==> src/rtl/vending_dispense_scheduler_if.sv <==
// Coin hopper handshake: level eject_req with a stable eject_val until hopper_ack.
// master = scheduler (drives req/val), slave = hopper (drives ack).
interface vending_dispense_scheduler_if;
  logic eject_req;
  logic eject_val;
  logic hopper_ack;

  modport master (
    output eject_req,
    output eject_val,
    input  hopper_ack
  );

  modport slave (
    input  eject_req,
    input  eject_val,
    output hopper_ack
  );
endinterface

==> src/rtl/vending_dispense_scheduler.sv <==
// Two-item vending sequencer: credit, stock, selection, dispense pulse, coin refund.
// Ports: clk, rst (async active-low), coin/sel/cancel/restock inputs, hop (hopper
// master), dispense_A/B, coin_reject, sel_err, credit, sold_out_A/B, busy.
module vending_dispense_scheduler #(
  parameter int PRICE_A    = 10,
  parameter int PRICE_B    = 15,
  parameter int CREDIT_MAX = 30,
  parameter int STOCK_MAX  = 4,
  parameter int STOCK_W    = 4
) (
  input  logic       clk,
  input  logic       rst,
  input  logic [1:0] coin,
  input  logic       sel_valid,
  input  logic       sel_item,
  input  logic       cancel,
  input  logic       restock_A,
  input  logic       restock_B,
  vending_dispense_scheduler_if.master hop,
  output logic       dispense_A,
  output logic       dispense_B,
  output logic       coin_reject,
  output logic       sel_err,
  output logic [5:0] credit,
  output logic       sold_out_A,
  output logic       sold_out_B,
  output logic       busy
);

  typedef enum logic [1:0] {
    IDLE,
    COLLECT,
    VEND,
    CHANGE
  } state_t;

  localparam logic [5:0] PA   = 6'(PRICE_A);
  localparam logic [5:0] PB   = 6'(PRICE_B);
  localparam logic [6:0] CMAX = 7'(CREDIT_MAX);
  localparam logic [STOCK_W-1:0] SMAX = STOCK_W'(STOCK_MAX);
  localparam logic [STOCK_W-1:0] ONE  = STOCK_W'(1);

  state_t state, state_n;
  logic [5:0] credit_n;
  logic [STOCK_W-1:0] stock_a, stock_b;
  logic [STOCK_W-1:0] stock_a_n, stock_b_n;
  logic disp_a_n, disp_b_n, rej_n, err_n;
  logic req_n, val_n;
  logic [6:0] coin_amt;
  logic [6:0] sum;
  logic [5:0] price;
  logic [STOCK_W-1:0] stock_sel;

  always_comb begin
    coin_amt = 7'd0;
    case (coin)
      2'b01:   coin_amt = 7'd5;
      2'b10:   coin_amt = 7'd10;
      default: coin_amt = 7'd0;
    endcase
  end

  assign sum       = {1'b0, credit} + coin_amt;
  assign price     = sel_item ? PB : PA;
  assign stock_sel = sel_item ? stock_b : stock_a;

  always_comb begin
    state_n   = state;
    credit_n  = credit;
    stock_a_n = stock_a;
    stock_b_n = stock_b;
    disp_a_n  = 1'b0;
    disp_b_n  = 1'b0;
    rej_n     = 1'b0;
    err_n     = 1'b0;
    req_n     = hop.eject_req;
    val_n     = hop.eject_val;
    unique case (state)
      IDLE, COLLECT: begin
        if (coin_amt != 7'd0) begin
          if (sum <= CMAX) begin
            credit_n = sum[5:0];
            if (state == IDLE) state_n = COLLECT;
          end else begin
            rej_n = 1'b1;
          end
        end
        // cancel masks a same-cycle selection, even in IDLE
        if (cancel) begin
          if (state == COLLECT) begin
            state_n = CHANGE;
            req_n   = 1'b1;
            val_n   = (credit_n >= 6'd10);
          end
        end else if (sel_valid) begin
          if (stock_sel == '0 || credit_n < price) begin
            err_n = 1'b1;
          end else begin
            state_n  = VEND;
            credit_n = credit_n - price;
            if (sel_item) begin
              stock_b_n = stock_b - ONE;
              disp_b_n  = 1'b1;
            end else begin
              stock_a_n = stock_a - ONE;
              disp_a_n  = 1'b1;
            end
          end
        end
      end
      VEND: begin
        rej_n = (coin_amt != 7'd0);
        if (credit != 6'd0) begin
          state_n = CHANGE;
          req_n   = 1'b1;
          val_n   = (credit >= 6'd10);
        end else begin
          state_n = IDLE;
        end
      end
      CHANGE: begin
        rej_n = (coin_amt != 7'd0);
        if (hop.eject_req) begin
          if (hop.hopper_ack) begin
            credit_n = credit - (hop.eject_val ? 6'd10 : 6'd5);
            req_n    = 1'b0;
            if (credit_n == 6'd0) state_n = IDLE;
          end
        end else if (credit != 6'd0) begin
          // one idle cycle after each ack before the next request
          req_n = 1'b1;
          val_n = (credit >= 6'd10);
        end else begin
          state_n = IDLE;
        end
      end
      default: state_n = IDLE;
    endcase
    if (restock_A) stock_a_n = SMAX;
    if (restock_B) stock_b_n = SMAX;
  end

  always_ff @(posedge clk or negedge rst) begin
    if (!rst) begin
      state         <= IDLE;
      credit        <= 6'd0;
      stock_a       <= SMAX;
      stock_b       <= SMAX;
      dispense_A    <= 1'b0;
      dispense_B    <= 1'b0;
      coin_reject   <= 1'b0;
      sel_err       <= 1'b0;
      hop.eject_req <= 1'b0;
      hop.eject_val <= 1'b0;
      sold_out_A    <= 1'b0;
      sold_out_B    <= 1'b0;
      busy          <= 1'b0;
    end else begin
      state         <= state_n;
      credit        <= credit_n;
      stock_a       <= stock_a_n;
      stock_b       <= stock_b_n;
      dispense_A    <= disp_a_n;
      dispense_B    <= disp_b_n;
      coin_reject   <= rej_n;
      sel_err       <= err_n;
      hop.eject_req <= req_n;
      hop.eject_val <= val_n;
      sold_out_A    <= (stock_a_n == '0);
      sold_out_B    <= (stock_b_n == '0);
      busy          <= (state_n == VEND) || (state_n == CHANGE);
    end
  end

endmodule

==> src/flat_wrapper.sv <==
// flat-port wrapper written by rule: the top's interface ports become plain ports
module vending_dispense_scheduler_flat 
#(
  parameter int PRICE_A    = 10,
  parameter int PRICE_B    = 15,
  parameter int CREDIT_MAX = 30,
  parameter int STOCK_MAX  = 4,
  parameter int STOCK_W    = 4
)
  (clk, rst, coin, sel_valid, sel_item, cancel, restock_A, restock_B, dispense_A, dispense_B, coin_reject, sel_err, credit, sold_out_A, sold_out_B, busy, hop_eject_req, hop_eject_val, hop_hopper_ack);
  vending_dispense_scheduler_if hop_i ();
  input  logic clk;
  input  logic rst;
  input  logic [1:0] coin;
  input  logic sel_valid;
  input  logic sel_item;
  input  logic cancel;
  input  logic restock_A;
  input  logic restock_B;
  output logic dispense_A;
  output logic dispense_B;
  output logic coin_reject;
  output logic sel_err;
  output logic [5:0] credit;
  output logic sold_out_A;
  output logic sold_out_B;
  output logic busy;
  output wire logic [$bits(hop_i.eject_req)-1:0] hop_eject_req;
  output wire logic [$bits(hop_i.eject_val)-1:0] hop_eject_val;
  input wire logic [$bits(hop_i.hopper_ack)-1:0] hop_hopper_ack;
  assign hop_eject_req = hop_i.eject_req;
  assign hop_eject_val = hop_i.eject_val;
  assign hop_i.hopper_ack = hop_hopper_ack;
  vending_dispense_scheduler #(.PRICE_A(PRICE_A), .PRICE_B(PRICE_B), .CREDIT_MAX(CREDIT_MAX), .STOCK_MAX(STOCK_MAX), .STOCK_W(STOCK_W)) u_core (.clk(clk), .rst(rst), .coin(coin), .sel_valid(sel_valid), .sel_item(sel_item), .cancel(cancel), .restock_A(restock_A), .restock_B(restock_B), .hop(hop_i), .dispense_A(dispense_A), .dispense_B(dispense_B), .coin_reject(coin_reject), .sel_err(sel_err), .credit(credit), .sold_out_A(sold_out_A), .sold_out_B(sold_out_B), .busy(busy));
endmodule
==> config.mk <==
export PLATFORM = ihp-sg13g2
export DESIGN_NAME = vending_dispense_scheduler_flat
export DESIGN_NICKNAME = d
export VERILOG_FILES = /design/src/rtl/vending_dispense_scheduler_if.sv /design/src/rtl/vending_dispense_scheduler.sv /design/src/flat_wrapper.sv
export SDC_FILE = /design/constraint.sdc
export NUM_CORES = 1
export LEC_CHECK = 0
export BUFFER_PORTS_ARGS = -buffer_cell sg13g2_buf_4
export CORE_UTILIZATION = 55
export DETAILED_ROUTE_END_ITERATION = 8
export GPL_TIMING_DRIVEN = 1
export PLACE_DENSITY = 0.77
export SYNTH_ARGS = -nofsm -noshare
export SYNTH_HDL_FRONTEND = slang
export SYNTH_SLANG_ARGS = --single-unit
==> constraint.sdc <==
create_clock -name clk -period 2.4 [get_ports clk]
set_input_delay 0.48 -clock clk [delete_from_list [all_inputs] [get_ports clk]]
set_output_delay 0.48 -clock clk [all_outputs]
set_load 0.05 [all_outputs]
==> results_dict.tcl, run 1 <==
set metrics [dict create \
    cts.sinks 24 \
    grt_pass1_vias 1919 \
    syn2layout_area_growth_pct 13.33 \
    first_iter_violations 133 \
    synthCells 255 \
    wl_metal2_mm 3.492 \
    via_count 1939 \
    seq_area_frac_synth 0.3455 \
    required_ns 2.46 \
    grt_usage 0.07645 \
    slew_headroom 0.8603 \
    wire_per_inst_um 23.35 \
    power.total_mw 1.796 \
    antenna_found_initial 0 \
    nets 303 \
    seqPwrFrac 0.398 \
    synth-seq-cells 24 \
    clk_pin_slew_ns 0.05 \
    fmax_mhz 513.2 \
    drv_fanout 0 \
    switchingPower_mw 0.7291 \
    die_area_sq_um 12920 \
    crit_top_cell "a221oi_1" \
    ant_nets 0 \
    critPathTopFamily "compound AO/OA/AOI/OAI gates" \
    dpl_cell_area_sq_um 3785 \
    cts_root_buffer "buf_4" \
    wl_metal4_um 346 \
    wirelength_mm 6.796 \
    setup_viol_count_final 0 \
    cts_hold_buffers 0 \
    power_frac_comb 0.515 \
    fin_crit_sh 0.8119 \
    ys.flop_type "dfrbpq_1" \
    cts_setup_buffers 0 \
    cp_slowest_cell "a221oi_1" \
    whs_ns 0.2820 \
    num_antenna_cells 0 \
    die_w_um 113.7 \
    post_drt_via_cell_ratio 6.663 \
    hold_path.class "flop to flop" \
    n_tap_cell 0 \
    tightest_slew_ns 0.3504 \
    dr.pass1.iters 4 \
    maxSlewViolCount 0 \
    ys_types 30 \
    cts_made_buffers 5 \
    synthTopCellsByCount "28 x a21oi_1, 28 x nor2_1, 24 x dfrbpq_1" \
    cap_violations 0 \
    period_minus_slack_ns 1.949 \
    final_area_sq_um 3857 \
    tritoncts "built" \
    crit_path_cell_trace "buf_4 -> nor2b_2 -> a22oi_1 -> a221oi_1 -> a221oi_1 -> a221oi_1 -> buf_1 -> o21ai_1 -> a21oi_1" \
    syn-num-nets 265 \
    drive_above_1_share 0.1100 \
    cp_max_fo 7 \
    syn_avg_cell_area_sq_um 13.35 \
    instances_no_fill 291 \
    setup_slack_ns 0.4515 \
    gr-total-overflow 0 \
    core_area_sq_um 5915 \
    pre_cts_ws_ns 0.2741 \
    end_kind "flop" \
    critical_path_class "input pin to flop" \
    fin_tns_setup_ns 0 \
    clock_skew_ns 0.006822 \
    place.gp.congestion 0.5149 \
    htree_levels 2 \
    grt_pass1_wl_mm 11.35 \
    yosys_warnings 1 \
    die_height_um 113.7 \
    slowest_delay_ns 0.33 \
    peakVddDrop_mv 3.589 \
    internal-power_mw 1.067 \
    synth_top_area_cell "dfrbpq_1" \
    cts_buffer_depth 2 \
    drc 0 \
    p_per_area_nw_per_um2 465.6 \
    worstSetupStartpointType "input pin" \
    post-route-util 0.6521 \
    clock_power_share 0.087 \
    rsz0062_at_grt "no" \
    io_pins 25 \
    leakage_nw 145.7 \
    rows 20 \
    ys_top_cells_by_area "dfrbpq_1 35%, a21oi_1 7.5%, nor2_1 6.0%, nand2_1 4.9%, nor3_1 4.3%" \
    hold_violations 0 \
    grt_max_degree 9 \
    dp_hpwl_mm 5.546 \
    synth_top_area_frac 0.3455 \
    dp.cells 286 \
    portBuffers 24 \
    netSwitchingFraction 0.4059 \
    outcome "finished, final reports clean" \
    path_buf_inv 2 \
    dr_wl_metal3_mm 2.957 \
    initial_core_util 0.5755 \
    netlist_area_sq_um 3404 \
    cts_resized 0 \
    clk_latency_ns 0.19 \
    worstPathArrival_ns 2.01 \
]
[registers in the layout (all words and copies together) (netlist names)]
name,flops
u_core.stock_a,4
u_core.sold_out_B,1
u_core.hop.eject_val,1
u_core.dispense_A,1
u_core.sold_out_A,1
u_core.hop.eject_req,1
u_core.credit,6
u_core.stock_b,4
u_core.dispense_B,1
u_core.state,2
u_core.sel_err,1
u_core.coin_reject,1
[power by group through the flow]
stage,clock network [mW],registers [mW],logic [mW]
floorplan,0,0.800,0.576
global placement,0,0.721,0.903
detailed placement,0,0.722,0.914
CTS,0.160,0.715,0.918
global route,0.175,0.724,1.02
finish,0.157,0.715,0.924
[layout by cell type, fill, tap and decap left out]
cell	count
nand2b_1	11
a21oi_1	28
inv_2	1
nand4_1	5
or3_1	10
and4_1	1
buf_1	19
nand3b_1	3
nor2_1	28
buf_4	29
or4_1	4
nor2b_2	2
a21o_1	11
and2_1	4
nor3_1	16
nand3_1	6
and3_1	3
mux2_1	3
nor2b_1	3
inv_1	10
dfrbpq_1	24
xnor2_1	5
o21ai_1	16
nand2_1	23
xor2_1	2
or2_1	3
a22oi_1	9
a221oi_1	6
nor4_1	6
[layout make-up]
cell class / instances / area [sq um]
Multi-Input combinational cell: 208 / 2061
Timing Repair Buffer: 43 / 486.3
Inverter: 11 / 61.69
Sequential cell: 24 / 1176
Clock buffer: 5 / 72.58
Fill cell: 321 / 2058
[path summary, 6_finish.rpt]
| check | to | slack, ns | start | cells after the start |
|---|---|---|---|---|
| worst max-delay path | u_core.stock_a[0] | 0.45 | coin[1] | 9 |
| worst min-delay path | u_core.stock_b[3] | 0.28 | u_core.stock_b[3] | 2 |
| worst max register to register | u_core.stock_a[0] | 0.55 | u_core.credit[2] | 9 |
| worst min register to register | u_core.stock_b[3] | 0.28 | u_core.stock_b[3] | 2 |
| max in group asynchronous | u_core.credit[0] | 1.42 | rst | 3 |
| min in group asynchronous | u_core.hop.eject_req | 0.48 | rst | 1 |
[logic make-up (layout without fill, tap and decap cells)]
family,after synthesis,count (layout),synth area share
AO/OA/AOI/OAI,70,70,0.2126
XOR/XNOR,7,7,0.02985
buffers and inverters,23,59,0.04905
flip-flops,24,24,0.3455
multiplexers,3,3,0.01599
AND/OR/NAND/NOR,128,128,0.3470
[worst min-delay path: stages, from the launching register on]
cell and delay (ns):
dfrbpq_1 0.18, nand2b_1 0.04, a21oi_1 0.03
[layer usage]
metal	global-route usage	part of all wire
Metal4	0.003001	0.051
Metal2	0.1954	0.51
Metal3	0.1170	0.44
Metal5	0	0
No activity file was read; power rests on OpenSTA's default activity.
==> inputs of run 2 (changes only) <==
Clock period 2.4 ns to 1.9 ns, I/O delays scaled along.
==> run 2 against run 1 <==
Register-to-register slack got worse by 0.38 ns. Sequential share of layout area decreased by 0.96 points. Critical path depth grew 2. Largest power group unchanged. Global-route usage is 0.065 points lower. Total power increased by 30%. Sequential power increased by 29%. Clock power rose by 25%. Hold slack got worse by 0.0063 ns. First-iteration DRC count down 5.3%.
==> results_dict.tcl, run 2 (synthesis gave the netlist of run 1 again) <==
set metrics [dict create \
    outcome "finished, final reports clean" \
    required_ns 1.96 \
    clk_pin_slew_ns 0.04 \
    portBuffers 24 \
    fmax_mhz 562.0 \
    cts_made_buffers 5 \
    critical_path_class "input pin to flop" \
    cts.sinks 24 \
    regArea_sq_um 1176 \
    drv_fanout 0 \
    period_minus_slack_ns 1.779 \
    hold_path.class "flop to flop" \
    grt_usage 0.07580 \
    power.total_mw 2.335 \
    crit_path_cell_trace "buf_4 -> nor2b_2 -> a22oi_1 -> or3_1 -> or3_1 -> a221oi_1 -> a221oi_1 -> buf_2 -> buf_2 -> or4_1 -> nand4_1" \
    pre_cts_ws_ns -0.09274 \
    slowest_delay_ns 0.21 \
    whs_ns 0.2757 \
    switchingPower_mw 0.9420 \
    htree_levels 2 \
    largest_register_ffs 6 \
    grt_max_degree 9 \
    slew_headroom 0.9059 \
    num_antenna_cells 0 \
    cts_buffer_depth 2 \
    power_frac_comb 0.522 \
    n_tap_cell 0 \
    die_height_um 113.7 \
    post-route-util 0.6733 \
    cts_hold_buffers 0 \
    p_per_area_nw_per_um2 586.4 \
    instances_no_fill 307 \
    first_iter_violations 126 \
    worstPathArrival_ns 1.84 \
    regMostFlops "u_core.credit" \
    drive_above_1_share 0.1205 \
    seqPwrFrac 0.394 \
    final_common_cell "buf_1" \
    cap_violations 0 \
    fin_tns_setup_ns 0 \
    tightest_slew_ns 0.2358 \
    cts_root_buffer "buf_4" \
    antenna_found_initial 0 \
    ant_nets 0 \
    initial_core_util 0.5755 \
    reg2reg_from "u_core.credit[2]" \
    rows 20 \
    clk_latency_ns 0.19 \
    rr_worst_depth 10 \
    dr.pass1.iters 4 \
    grt_pass1_vias 1919 \
    peakVddDrop_mv 5.639 \
    netSwitchingFraction 0.4034 \
    hold_violations 0 \
    fin_crit_sh 0.9365 \
    core_area_sq_um 5915 \
    die_w_um 113.7 \
    maxSlewViolCount 0 \
    syn2layout_area_growth_pct 17.00 \
    setup_slack_ns 0.1206 \
    tritoncts "built" \
    startpoint "coin[0]" \
    reg2reg_slack_ns 0.17 \
    dpl_cell_area_sq_um 3876 \
    nets 319 \
    dp_hpwl_mm 5.523 \
    fillers 328 \
    cp_max_fo 7 \
    endpoint "u_core.credit[1]" \
    clock_skew_ns 0.007590 \
    die_area_sq_um 12920 \
    multi_input_area_sq_um 2061 \
    setup_viol_count_final 0 \
    place.gp.congestion 0.4928 \
    cp_slowest_cell "a221oi_1" \
    dp.cells 298 \
    internal-power_mw 1.393 \
    end_kind "flop" \
    wirelength_mm 6.791 \
    grt_pass1_wl_mm 11.30 \
    largest_registers "u_core.credit x6, u_core.stock_a x4, u_core.stock_b x4" \
    final_cell_mix "31 x buf_1, 29 x buf_4, 28 x nor2_1, 28 x a21oi_1, 24 x dfrbpq_1" \
    post_drt_via_cell_ratio 6.476 \
    leakage_nw 137.6 \
    final_area_sq_um 3983 \
    rr_endpoint "u_core.state[1]" \
    wire_per_inst_um 22.12 \
    gr-total-overflow 0 \
    via_count 1988 \
    clock_power_share 0.084 \
    worstSetupStartpointType "input pin" \
    io_pins 25 \
    drc 0 \
]
run 2: cell count changes in the layout (fill, tap and decap cells not counted), sizes merged:
cell  delta
buf     +16
run 2: per-layer routing:
| layer | GRT usage | vias up | wire (um) |
|---|---|---|---|
| Metal5 | 0 | - | 20 |
| Metal4 | 0.001125 | 4 | 198 |
| Metal3 | 0.1185 | 51 | 2988 |
| Metal2 | 0.1924 | 891 | 3583 |
| Metal1 | - | 1042 | - |
run 2: cell type report:
| class | count | area share |
|---|---|---|
| sequential | 24 | 0.2952 |
| timing repair buffer | 59 | 0.1531 |
| clock buffer | 5 | 0.01822 |
| multi-input combinational | 208 | 0.5175 |
| inverter | 11 | 0.01595 |
run 2: repair_timing:
item                                    4_1_cts  5_1_grt
endpoints found under the setup margin        0       11
setup buffers                                 0        4
endpoints found under the hold margin         0        0
resized for setup                             0        1
run 2: worst max-delay path, delay by kind of cell:
kind | cells | cell delay [ns]
simple gates | 5 | 0.74
compound gates | 3 | 0.42
buf+inv | 3 | 0.30
run 2: worst min-delay path by stage:
stage | slack, ns | endpoint | start | depth (start not counted)
after floorplan | 0.25 | u_core.stock_b[3] | u_core.stock_b[3] | 2
after global placement | 0.26 | u_core.stock_b[3] | u_core.stock_b[3] | 2
after detailed placement | 0.27 | u_core.stock_b[3] | u_core.stock_b[3] | 2
after CTS | 0.28 | u_core.stock_b[3] | u_core.stock_b[3] | 2
after global routing | 0.31 | u_core.stock_b[3] | u_core.stock_b[3] | 2
final | 0.28 | u_core.stock_b[3] | u_core.stock_b[3] | 2
run 2: power by group through the flow:
| stage | combinational, mW | clock, mW | sequential, mW |
|---|---|---|---|
| 6_report | 1.22 | 0.196 | 0.921 |
| 5_1_grt | 1.34 | 0.218 | 0.935 |
| 4_1_cts | 1.19 | 0.201 | 0.920 |
| 3_5_place_dp | 1.18 | 0 | 0.928 |
| 3_3_place_gp | 1.17 | 0 | 0.926 |
| 2_1_floorplan | 0.728 | 0 | 1.01 |
==> inputs of run 3 (changes only) <==
Settings changed: ABC_AREA set to 1, PLACE_DENSITY 0.77 to 0.78.
==> run 3 against run 2 <==
The flow now finishes with violations (setup timing). Hold slack improved by 0.035 ns. Clock skew is 0.00074 ns lower. Routed wire length grew 5.0%. Maximum frequency shrank 13%. Sequential power grew 2.3%. Register-to-register slack lost 0.28 ns. Clock power rose by 15%. Worst setup slack worse by 0.27 ns. Critical path depth rose by 13. Global-route usage is 0.76 points higher. Sequential cell count stayed put. Die area fell by 6.2%. Critical path type unchanged.
==> results_dict.tcl, run 3 <==
set metrics [dict create \
    outcome "finished with violations" \
    failed_checks "setup timing" \
    die_area_sq_um 12120 \
    clock_power_share 0.078 \
    synth-seq-cells 24 \
    syn-num-nets 261 \
    core_area_sq_um 5343 \
    end_kind "flop" \
    required_ns 1.97 \
    yosysMostFrequentCell "nand2_1" \
    ys_types 23 \
    crit_path_cell_trace "buf_16 -> inv_8 -> nand3_1 -> nand2_2 -> nand3_1 -> nand2_1 -> nand2_2 -> nand3_1 -> nand2_2 -> nand2_2 -> nand2_2 -> nand2_1 -> nand3_1 -> nand2_1 -> nand2_2 -> nand2_2 -> nand2_2 -> nand2_2 -> nand2_1 -> inv_2 -> nand4_1 -> nand2_2 -> nand2_2 -> nor2_2" \
    via_count 2041 \
    drive_above_1_share 0.2107 \
    seqPwrFrac 0.326 \
    fin_crit_sh 1.076 \
    largest_register_ffs 6 \
    clk_latency_ns 0.19 \
    io_pins 25 \
    synthTopCellsByCount "45 x nand2_1, 37 x inv_1, 30 x nand3_1" \
    die_w_um 110.1 \
    grt_max_degree 9 \
    antenna_found_initial 0 \
    dp_hpwl_mm 5.194 \
    tightest_slew_ns 0.2212 \
    netlist_area_sq_um 3103 \
    netSwitchingFraction 0.4284 \
    syn2layout_area_growth_pct 35.03 \
    period_minus_slack_ns 2.045 \
    num_antenna_cells 0 \
    ys.flop_type "dfrbpq_1" \
    synthCells 251 \
    hold_path.class "input pin to flop" \
    ys_top_cells_by_area "dfrbpq_1 38%, nand2_1 11%, nand3_1 8.8%, inv_1 6.5%, a21oi_1 6.4%" \
    leakage_nw 97.34 \
    regMostFlops "u_core.credit" \
    initial_core_util 0.5806 \
    rows 19 \
    post-route-util 0.7840 \
    power_frac_comb 0.595 \
    htree_levels 2 \
    yosys_warnings 1 \
    rsz0062_at_grt "yes" \
    pre_cts_ws_ns -0.2608 \
    critical_path_class "input pin to flop" \
    setup_slack_ns -0.1448 \
    first_iter_violations 156 \
    place.gp.congestion 0.4670 \
    cp_max_fo 6 \
    dr.pass1.iters 4 \
    grt_pass1_wl_mm 11.51 \
    fmax_mhz 489.0 \
    p_per_area_nw_per_um2 689.2 \
    worstPathArrival_ns 2.12 \
    cap_violations 0 \
    cp_slowest_cell "nand4_1" \
    wire_per_inst_um 20.04 \
    ant_nets 0 \
    cts_buffer_depth 2 \
    peakVddDrop_mv 10.74 \
    synth_top_area_frac 0.3790 \
    portBuffers 24 \
    fin_tns_setup_ns -1.153 \
    final_cell_mix "71 x buf_1, 37 x nand2_1, 35 x inv_1" \
    gr-total-overflow 0 \
    slowest_delay_ns 0.16 \
    final_common_cell "buf_1" \
    die_height_um 110.1 \
    syn_avg_cell_area_sq_um 12.36 \
    setup_viol_count_final 14 \
    clk_pin_slew_ns 0.05 \
    power.total_mw 2.887 \
    tritoncts "built" \
    drv_fanout 0 \
    hold_violations 0 \
    nets 365 \
    crit_top_cell "nand2_2" \
    worstSetupStartpointType "input pin" \
    maxSlewViolCount 0 \
    synth_top_area_cell "dfrbpq_1" \
    grt_usage 0.08340 \
    grt_pass1_vias 2039 \
    clock_skew_ns 0.006851 \
    cts_made_buffers 5 \
    wirelength_mm 7.133 \
    largest_registers "u_core.credit x6, u_core.stock_a x4, u_core.stock_b x4" \
    post_drt_via_cell_ratio 5.733 \
    switchingPower_mw 1.237 \
    seq_area_frac_synth 0.3790 \
    cts_hold_buffers 0 \
    n_tap_cell 0 \
    slew_headroom 0.9118 \
    cts.sinks 24 \
    internal-power_mw 1.650 \
    drc 0 \
    cts_root_buffer "buf_4" \
]
## run 3: changes by cell type after synthesis, moves of 6 or more
cell	previous run	this run
inv_1	10	37
nand3_1	6	30
nand2_1	23	45
nand2_2	0	17
nor3_1	16	2
nand2b_1	11	1
or3_1	10	0
a21o_1	11	2
nor2_1	28	21
a21oi_1	28	22
a221oi_1	6	0
buf_2	6	0
## run 3: critical path, delay by kind of cell
kind          cells  cell delay [ns]
buf+inv           3             0.15
simple gates     21             1.59
## run 3: power by group through the flow
stage | combinational [mW] | sequential (mW) | clock [mW]
3_5_place_dp | 1.49 | 0.946 | 0
4_1_cts | 1.63 | 0.940 | 0.233
5_1_grt | 1.89 | 0.954 | 0.254
2_1_floorplan | 0.829 | 1.09 | 0
3_3_place_gp | 1.47 | 0.945 | 0
6_report | 1.72 | 0.942 | 0.226
## run 3: final timing paths
| path | from | endpoint | slack, ns | cells after the start |
|---|---|---|---|---|
| setup / recovery | coin[1] | u_core.sold_out_A | -0.14 | 24 |
| hold / removal | restock_A | u_core.stock_a[1] | 0.31 | 2 |
| setup reg to reg | u_core.credit[0] | u_core.sold_out_A | -0.11 | 22 |
| hold reg to reg | u_core.stock_b[3] | u_core.stock_b[3] | 0.32 | 1 |
| max in group asynchronous | rst | u_core.dispense_A | 1.22 | 2 |
| min in group asynchronous | rst | u_core.sold_out_B | 0.39 | 1 |
## run 3: metrics by stage
step	area (sq um)	hold slack (ns)	std cells
4_1_cts	4128	0.3019	354
6_report	4189	0.3111	356
2_1_floorplan	3117	0.2694	251
3_3_place_gp	3807	0.2919	322
3_5_place_dp	3807	0.2877	322
5_1_grt	4189	0.2943	356
## run 3: what timing repair did
action	4_1_cts	5_1_grt
setup endpoints to repair	10	22
resized for setup	7	14
pin swaps	3	12
gates cloned	0	0
setup buffers	24	9
## run 3: cell type report
| type | instances | area [sq um] |
|---|---|---|
| multi-input combinational | 186 | 1744 |
| clock buffer | 8 | 94.35 |
| inverter | 41 | 244.9 |
| timing repair buffer | 97 | 927.2 |
| fill | 258 | 1154 |
| sequential | 24 | 1179 |
## run 3: per-layer routing
metal	wire length, um	track usage	share of wire
Metal2	3487	0.2099	0.49
Metal3	3122	0.1308	0.44
Metal4	498	0.003577	0.070
Metal5	25	0	0.0035
## run 3: cell families (layout without fill, tap and decap cells)
family | count (synthesis) | in the layout | synth area share
AOI/OAI and AO/OA | 43 | 43 | 0.1321
xor gates and xnor gates | 9 | 9 | 0.04211
buffers and inverters | 41 | 146 | 0.07544
DFF | 24 | 24 | 0.3790
and+or+nand+nor | 134 | 134 | 0.3714
